**src/rtl/alu_sequencer.sv**
```systemverilog
// Command FIFO + 4-state issue/execute/collect sequencer in front of a combinational 4-bit ALU.
// Optional ALU_SEQ_CHAIN_EN: command bit 12 replaces operand A with the last captured result.
module alu_sequencer #(
  parameter int FIFO_DEPTH = 4
) (
  input  logic        iClk,
  input  logic        iReset_n,
  input  logic [12:0] ivCmd,
  input  logic        iCmdValid,
  output logic        oCmdReady,
  output logic [3:0]  ovInstruccion,
  output logic [3:0]  ovRegistroA,
  output logic [3:0]  ovRegistroB,
  input  logic [3:0]  ivResultado,
  input  logic [3:0]  ivFlags,
  output logic [3:0]  ovResult,
  output logic [3:0]  ovFlagsOut,
  output logic        oResValid,
  input  logic        iResReady,
  output logic [7:0]  ovIssued
);
  localparam int AW = $clog2(FIFO_DEPTH);
  localparam logic [AW:0] PTR_ONE = 1;

  typedef enum logic [1:0] {IDLE, ISSUE, EXEC, DONE} stateType;

  stateType    stateReg, stateNext;
  logic [12:0] cmdMem [FIFO_DEPTH];
  logic [AW:0] wrPtrReg, rdPtrReg;
  logic [12:0] headCmd;
  logic        fifoFull, fifoEmpty, push, pop, capture, resAccept;
  logic [3:0]  opcodeReg, aReg, bReg, resultReg, flagsReg;
  logic [7:0]  issuedReg;

  // Extra pointer bit distinguishes full from empty when the index bits match.
  assign fifoEmpty = (wrPtrReg == rdPtrReg);
  assign fifoFull  = (wrPtrReg[AW] != rdPtrReg[AW]) &&
                     (wrPtrReg[AW-1:0] == rdPtrReg[AW-1:0]);
  assign oCmdReady = !fifoFull && iReset_n;
  assign push      = iCmdValid && oCmdReady;
  assign headCmd   = cmdMem[rdPtrReg[AW-1:0]];

  always_ff @(posedge iClk) begin
    if (push) cmdMem[wrPtrReg[AW-1:0]] <= ivCmd;
  end

  always_ff @(posedge iClk or negedge iReset_n) begin
    if (!iReset_n) begin
      wrPtrReg <= '0;
      rdPtrReg <= '0;
    end else begin
      if (push) wrPtrReg <= wrPtrReg + PTR_ONE;
      if (pop)  rdPtrReg <= rdPtrReg + PTR_ONE;
    end
  end

  always_ff @(posedge iClk or negedge iReset_n) begin
    if (!iReset_n) stateReg <= IDLE;
    else           stateReg <= stateNext;
  end

  always_comb begin
    stateNext = stateReg;
    pop       = 1'b0;
    capture   = 1'b0;
    resAccept = 1'b0;
    case (stateReg)
      IDLE:  if (!fifoEmpty) stateNext = ISSUE;
      ISSUE: begin
        pop       = 1'b1;
        stateNext = EXEC;
      end
      EXEC: begin
        capture   = 1'b1;
        stateNext = DONE;
      end
      DONE: if (iResReady) begin
        resAccept = 1'b1;
        stateNext = fifoEmpty ? IDLE : ISSUE;
      end
      default: stateNext = IDLE;
    endcase
  end

`ifdef ALU_SEQ_CHAIN_EN
  logic [3:0] chainReg;
  always_ff @(posedge iClk or negedge iReset_n) begin
    if (!iReset_n)    chainReg <= '0;
    else if (capture) chainReg <= ivResultado;
  end
`else
  logic unusedChainBit;
  assign unusedChainBit = headCmd[12];
`endif

  always_ff @(posedge iClk or negedge iReset_n) begin
    if (!iReset_n) begin
      opcodeReg <= '0;
      aReg      <= '0;
      bReg      <= '0;
      resultReg <= '0;
      flagsReg  <= '0;
      issuedReg <= '0;
    end else begin
      if (pop) begin
        opcodeReg <= headCmd[11:8];
`ifdef ALU_SEQ_CHAIN_EN
        aReg      <= headCmd[12] ? chainReg : headCmd[7:4];
`else
        aReg      <= headCmd[7:4];
`endif
        bReg      <= headCmd[3:0];
      end
      // ALU had a full cycle of stable operands by the end of EXEC.
      if (capture) begin
        resultReg <= ivResultado;
        flagsReg  <= ivFlags;
      end
      if (resAccept) issuedReg <= issuedReg + 8'd1;
    end
  end

  assign ovInstruccion = opcodeReg;
  assign ovRegistroA   = aReg;
  assign ovRegistroB   = bReg;
  assign ovResult      = resultReg;
  assign ovFlagsOut    = flagsReg;
  assign oResValid     = (stateReg == DONE);
  assign ovIssued      = issuedReg;
endmodule

```
**config.mk**
```make
export PLATFORM = asap7
export DESIGN_NAME = alu_sequencer
export DESIGN_NICKNAME = d
export VERILOG_FILES = /design/src/rtl/alu_sequencer.sv
export SDC_FILE = /design/constraint.sdc
export NUM_CORES = 1
export LEC_CHECK = 0
export BUFFER_PORTS_ARGS = -buffer_cell BUFx2_ASAP7_75t_R
export CORE_UTILIZATION = 25
export CORNER = BC
export DETAILED_ROUTE_END_ITERATION = 16
export PLACE_DENSITY_LB_ADDON = 0.05
export SETUP_SLACK_MARGIN = 5.0
export SYNTH_ARGS = -nofsm -noshare
export SYNTH_HDL_FRONTEND = slang
export SYNTH_SLANG_ARGS = --single-unit
```
**constraint.sdc**
```tcl
# times in ps, capacitances in fF
create_clock -name iClk -period 250 [get_ports iClk]
set_input_delay 25 -clock iClk [delete_from_list [all_inputs] [get_ports iClk]]
set_output_delay 25 -clock iClk [all_outputs]
set_load 2 [all_outputs]
```
* Word level (Yosys, flattened, before mapping) *
Memories as Yosys holds them, arrays and structs flattened. A register that Yosys moved wholly into a read port is not among the register bits.
Cells that the tools add are included.
Widths: inputs -> output; s select.

word-level totals
  register bits after elaboration = 24
  bits in writable memories = 52
  bits of input ports = 25
  output and inout bits = 30
  word-level logic and storage cells = 35
  memories kept = 1

memories
  memory  depth  width  read ports  clocked after memory_dff  wr ports  line  source
  cmdMem  4      13     1           1                         1         28    logic [12:0] cmdMem [FIFO_DEPTH];

operators by class
  add/sub/neg operators = 3
  eq/ne operators = 8
  multiplexer cells = 10
  reductions and logical operators = 7

operators by type and width
  kind                 number
  $add 8x1->8 const B  1
  $pmux 2 s4           1
  $mux 1               7
  $add 3x1->3 const B  2
  $eq 2x2->1 const B   2
  $mux 2               2
  $eq 3x3->1           1
  $logic_and 1x1->1    3
  $eq 2x1->1 const B   1
  $eq 2x2->1           1
  $logic_not 1->1      2
  $logic_not 2->1      1
  $ne 2x1->1 const B   1
  $ne 2x2->1 const B   1
  $reduce_and 2->1     1
  $ne 1x1->1           1

* Logic depth before layout (Yosys ltp) *
Gate-level depths: netlist (run 1).

  depth in word-level cells = 7
  depth in mapped cells = 7
  gate-level depth less buffers = 4

* Worst setup path before layout (run 1) *
OpenSTA, ideal clock, no wires.

  kind = register -> register
  start = reg stateReg[1]
  end = reg issuedReg[6] (netlist: ovIssued[6])
  library setup time = 14.7 ps
  data arrival time = 167.3 ps
  required time = 235.3 ps
  path slack = 68.0 ps
  cell stages (with the launch flop) = 5
  path buffers = 0
  clock period less this slack = 182.0 ps
  cell sequence = DFFASRHQNx1 > OR2x2 > OR5x1 > OR4x1 > XNOR2x2

between the ends
  word-level cells in the longest chain between the ends = 2

ends and longest elaborated chain
  what                    line  source
  start, declared         27    stateType stateReg, stateNext;
  start signal, assigned  59    else stateReg <= stateNext;
  $eq 2x2->1              67    case (stateReg)
  $mux 1                  67
  end signal, assigned    119   if (resAccept) issuedReg <= issuedReg + 8'd1;
  end, declared           33    logic [7:0] issuedReg;

No other way between the ends.
A chain may end at the register's enable or synchronous reset.

* Worst setup path after layout (run 1) *
  start = reg wrPtrReg[1]
  end = out oCmdReady

between the ends
  word-level cells in the longest chain between the ends = 4

ends and longest elaborated chain
  what                    line  source
  start, declared         29    logic [AW:0] wrPtrReg, rdPtrReg;
  start signal, assigned  52    if (push) wrPtrReg <= wrPtrReg + PTR_ONE;
  $eq 2x2->1              38    (wrPtrReg[AW-1:0] == rdPtrReg[AW-1:0]);
  $logic_and 1x1->1       37    assign fifoFull = (wrPtrReg[AW] != rdPtrReg[AW]) &&
  $logic_not 1->1         39    assign oCmdReady = !fifoFull && iReset_n;
  $logic_and 1x1->1       39
  end, declared           10    output logic oCmdReady,

No other way between the ends.

==> run summary, run 1 <==
status: finished, violations left
failing checks: hold timing
overall routing resource usage: 5.41%
Syn Inst Count: 423
RSZ-0062 raised after global routing: no
pwr dens: 41800 nW/um^2
Setup TNS: 0 ps
nets@finish: 560
CP endpoint: oCmdReady
vias per cell: 6.02
Worst Max-Slew Pin Slew: 94.9 ps
Num Clock Sinks: 84
largest net degree at the start of global routing: 52
H-tree levels: 3
CP Capture Type: output port
Tcrit/Tclk final: 93.6%
CTS root buf: BUFx4
Clock Tree Buf Depth: 2
Die Wd: 17.1 um
TritonCTS buffer count: 9
CP Cell Sequence: XNOR2x1 -> AND3x1 -> NOR2x1 -> BUFx2
most frequent cells in the layout: BUFx2 (84), INVx1 (73), OR3x1 (55), OA21x2 (48), DFFHQNx1 (48)
Max VDD drop: 6.67 mV
layer with the highest usage: M2
hold buffers post-CTS: 29
share of cells above drive strength 1: 38.1%
IO buf count: 53
crit-path max FO: 9
mapped cell area: 57.2 um^2
Worst path slowest cell: DFFASRHQNx1
M2 Track Usage GR: 13.2%
CP Launch Type: register
Cell Area, Placed: 64.4 um^2
Placeable Area: 224 um^2
Finished Layout Cells: 650
critical path arrival: 209 ps
gr ovfl total: 0
Final Skew: 3.17 ps
Critical R2R Capture: cmdMem[1][6]
reg2reg setup slack: 30 ps
sequential area share after synthesis: 48.4%
clk slew on worst S/H paths: 20 ps
fin area: 68.3 um^2
drt pass-1 iters: 4
Max Slew Vio Count: 0
vias in the first global route: 3627
post_cts resized: 0
first-pass GRT wire length: 1.98 mm
M4 usage: 1.61%
Worst-Skew Late Latency: 48 ps
final hold violations: 2
final critical-path required period: 234 ps
Initial Util: 25.5%
yosys synthesis warning count: 1
Netlist cell types: 27
io pins: 55
Rows: 55
Area Overhead vs Synth: 19.5%
Max Freq: 4.28 GHz
hpwl dp: 808 um
leak pwr: 35.9 nW
Die H: 17.1 um
DR vias: 3911
Post-CTS Setup Inserts: 0
TritonCTS clock tree: done
WS Path Type: reg2out
Worst Hold Class: in2async
GR Util M3: 10.2%
wire per inst: 1.98 um
final hold slack: -0.654 ps
Max Cap Viol: 0
Iteration-0 DRC Markers: 47
GPL Wtd Cong: 0.516
R2R cell count: 4
relative slew slack: 70.4%
Total Wirelength: 1.29 mm
synthesized area per cell: 0.135 um^2
number of synthesized register bits: 84
die area: 293 um^2
FF-to-FF Start: wrPtrReg[1]
most common cell after layout, fill and taps aside: BUFx2
critical path's largest stage delay: 63 ps
crit path from: wrPtrReg[1]
CP required: 225 ps
# setup viols final: 0
ANT nets after route: 0
DRC: 0
n_diodes: 0
DP Cell Count: 604
==> cells in the mapped netlist (all sizes together) <==
master / n / area share [%]
XOR2: 4 / 1.1
AO21: 20 / 3.1
AND2: 7 / 1.1
OA21: 48 / 8.6
AND3: 1 / 0.15
NOR2: 27 / 4.1
OR3: 55 / 8.4
OA31: 1 / 0.38
OR4: 1 / 0.18
OR2: 3 / 0.46
AOI21: 1 / 0.20
BUF: 26 / 3.9
OA33: 1 / 0.26
AND4: 1 / 0.18
XNOR2: 13 / 3.8
OR5: 3 / 0.61
OAI21: 2 / 0.41
DFFHQN: 48 / 24
NAND2: 26 / 4.0
INV: 73 / 5.6
DFFASRHQN: 36 / 24
TIEHI: 1 / 0.077
OA211: 25 / 5.1
==> layer usage <==
metal	wire [um]	up-vias
M5	28	0
M1	-	1549
M2	610	2214
M3	583	119
M7	0	-
M4	66	29
M6	0	0
==> registers in the layout, summed over array words and instances (netlist names) <==
signal,flops
wrPtrReg,3
ovIssued,8
rdPtrReg,3
ovFlagsOut,4
cmdMem,48
ovInstruccion,4
ovRegistroA,4
ovResult,4
stateReg,2
ovRegistroB,4
==> kinds of logic (layout without fill, tap and decap cells) <==
logic type	Yosys count	after routing	synth area share (%)
XOR/XNOR	17	17	4.87
other	1	36	0.0765
AND/OR/NAND/NOR	124	124	19.2
buffers and inverters	99	181	9.52
AO/OA/AOI/OAI	98	98	18.0
flip-flops	84	84	48.4
==> metrics by stage <==
stage	total power [mW]	hold WS, ps	utilization [%]	worst slack [ps]
3_3_place_gp	2.54	40.4	28.8	28.6
6_report	2.85	-0.654	30.5	16.1
5_1_grt	2.97	0.0865	30.5	7.37
3_5_place_dp	2.54	40.6	28.8	28.2
4_1_cts	2.88	0.673	30.5	12.3
2_1_floorplan	2.34	8.10	-	68.0
==> area by class of cell <==
cell class                      instances  area, um^2
Clock inverter                          2       0.175
Multi-Input combinational cell        239        24.0
Sequential cell                        84        27.6
Tap cell                              110        3.21
Clock buffer                           14        1.57
Timing Repair Buffer                   92        6.90
Fill cell                            1086         155
Tie cell                               36        1.57
Inverter                               73        3.19
==> worst max-delay path: cells and delay by family (launching register included) <==
kind / cells / cell delay [ps]
AND/OR/NAND/NOR: 2 / 57
XOR/XNOR: 1 / 22
flip-flops: 1 / 63
buffers and inverters: 1 / 18
==> report_power, final <==
part | leakage (nW) | total, mW | switching [mW] | internal [mW]
logic | 23.1 | 1.39 | 0.658 | 0.729
clock network | 1.35 | 0.339 | 0.187 | 0.152
registers | 11.4 | 1.13 | 0.166 | 0.961
total | 35.9 | 2.85 | 1.01 | 1.84
==> how the worst min path moves through the flow <==
| stage | end | slack [ps] | depth (start not counted) |
|---|---|---|---|
| 2_1_floorplan | ovFlagsOut[0] | 8 | 0 |
| 3_3_place_gp | ovFlagsOut[0] | 40 | 2 |
| 3_5_place_dp | ovResult[2] | 41 | 2 |
| 4_1_cts | cmdMem[0][3] | 0.7 | 3 |
| 5_1_grt | ovIssued[5] | 0.09 | 2 |
| 6_report | ovIssued[5] | -0.7 | 2 |
(Power assumes the default switching activity.)
==> run 2, diff against run 1 <==
- GPL_TIMING_DRIVEN: not set -> 0
==> run 2 against run 1 <==
The flow now finishes without violations. Clock skew is 0.16 ps higher. Worst setup slack better by 8.7 ps. Critical path depth is 2 higher. Largest power group unchanged. Register-to-register slack better by 28 ps. First-iteration DRC count is 55% higher. Wire length is 11% higher. Die area stayed put. Via count is 0.74% higher.
==> run summary, run 2 (synthesis gave the netlist of run 1 again) <==
clk slew on worst S/H paths: 21 ps (about the same)
Iteration-0 DRC Markers: 73 (+55%)
Die H: 17.1 um (unchanged)
post_cts resized: 0 (unchanged)
final hold slack: 2.21 ps (+2.86 ps)
leak pwr: 37.4 nW (+4.1%)
M3 WL: 642 um (+10%)
Clock Tree Buf Depth: 2 (unchanged)
H-tree levels: 3 (unchanged)
CTS root buf: BUFx4
CP Launch Type: register
Max Slew Vio Count: 0 (unchanged)
gr ovfl total: 0 (unchanged)
Worst Max-Slew Pin Slew: 140 ps (+45.3 ps)
Final Skew: 3.33 ps (+0.164 ps)
Power Total: 2.98 mW (+4.6%)
pwr dens: 42600 nW/um^2 (+1.9%)
die area: 293 um^2 (unchanged)
TritonCTS clock tree: done
DR vias: 3940 (+0.74%)
Tcrit/Tclk final: 90.1% (-3.5 points)
Total Wirelength: 1.44 mm (+11%)
Area Overhead vs Synth: 22.7%
share of cells above drive strength 1: 40.4% (+2.2 points)
DP Cell Count: 621 (+2.8%)
IO buf count: 53 (unchanged)
max reg flops: 48 (unchanged)
vias per cell: 5.88 (-2.3%)
CP required: 225 ps (about the same)
most common cell after layout, fill and taps aside: BUFx2
wl on M2: 696 um (+14%)
Max Cap Viol: 0 (unchanged)
nets@finish: 580 (+3.6%)
overall routing resource usage: 5.96% (+0.55 points)
GPL Wtd Cong: 0.507 (-1.7%)
ANT nets after route: 0 (unchanged)
WL M4: 62 um (-6.1%)
status: finished clean
CP Capture Type: output port
crit-path max FO: 16 (+7)
Max VDD drop: 5.90 mV (-11%)
TritonCTS buffer count: 9 (unchanged)
Rows: 55 (unchanged)
drt pass-1 iters: 2 (-2)
top routing layer in use: M5
Initial Util: 25.5% (unchanged)
WS Path Type: reg2out
Worst Hold Class: in2reg
R2R cell count: 4 (unchanged)
Worst-Skew Late Latency: 50 ps (+2 ps)
wire per inst: 2.14 um (+8.2%)
first-pass GRT wire length: 2.13 mm (+7.4%)
hpwl dp: 946 um (+17%)
Num Clock Sinks: 84 (unchanged)
Die Wd: 17.1 um (unchanged)
most frequent cells in the layout: BUFx2 (98), INVx1 (73), OR3x1 (55), OA21x2 (48), DFFHQNx1 (48)
Hold Path Depth: 3
# setup viols final: 0 (unchanged)
Max Freq: 4.44 GHz (+3.9%)
final critical-path required period: 225 ps (-8.69 ps)
vias in the first global route: 3712 (+2.3%)
n_diodes: 0 (unchanged)
largest net degree at the start of global routing: 40 (-23%)
relative slew slack: 56.2% (-14 points)
Placeable Area: 224 um^2 (unchanged)
DRC: 0 (unchanged)
io pins: 55 (unchanged)
critical path arrival: 200 ps (-9 ps)
final hold violations: 0 (-2)
RSZ-0062 raised after global routing: no
Finished Layout Cells: 670 (+3.1%)
==> run 2: final cells by class <==
| type | count | area (um^2) |
|---|---|---|
| tie | 36 | 1.57 |
| buffer | 25 | 2.16 |
| fill | 1095 | 154 |
| multi-input combinational | 239 | 24.0 |
| clock inverter | 2 | 0.175 |
| clock buffer | 14 | 1.75 |
| tap | 110 | 3.21 |
| timing repair buffer | 87 | 6.39 |
| sequential | 84 | 27.6 |
| inverter | 73 | 3.19 |
==> run 2: through the flow <==
| step | util, % | TNS (ps) | setup WS (ps) | cell area [um^2] |
|---|---|---|---|---|
| global placement | 29.4 | -28.8 | -4.40 | 65.8 |
| CTS | 31.3 | 0 | 5.29 | 70.1 |
| detailed placement | 29.4 | -29.2 | -4.16 | 65.8 |
| floorplan | - | 0 | 68.0 | 58.7 |
| finish | 31.3 | 0 | 24.8 | 70.1 |
| global route | 31.3 | 0 | 17.4 | 70.1 |
==> run 2: worst paths after layout <==
| path | slack, ps | start | end |
|---|---|---|---|
| setup / recovery | 25 | wrPtrReg[0] | oCmdReady |
| hold / removal | 2 | ivCmd[1] | cmdMem[0][1] |
| setup reg to reg | 58 | stateReg[1] | ovIssued[6] |
| hold reg to reg | 42 | ovIssued[7] | ovIssued[7] |
| max in group asynchronous | 210 | iReset_n | ovInstruccion[3] |
| min in group asynchronous | 9 | iReset_n | ovIssued[4] |
==> run 2: routing by layer <==
layer  track usage (%)  vias to the layer above
M7                   0                        -
M6                   0                        0
M5                1.63                        0
M4                1.72                       29
M3                11.1                      119
M2                14.9                     2203
M1                   -                     1589
==> run 2: where the power goes <==
part / switching, mW / internal (mW) / leakage (nW)
Combinational: 0.718 / 0.786 / 24.4
Clock: 0.187 / 0.180 / 1.57
Sequential: 0.152 / 0.962 / 11.4
==> run 2: worst max-delay path: stages (launching register included) <==
cell and delay [ps]:
DFFASRHQNx1 43, BUFx4f 20, XNOR2x1 18, AND3x1 21
BUFx6f 20, NOR2x1 9, BUFx2 17
==> run 2: repair_timing <==
item                                    in CTS  in global routing
hold buffers                                30                  1
setup buffers                                3                  0
endpoints found under the setup margin       1                  1
endpoints found under the hold margin       23                  1
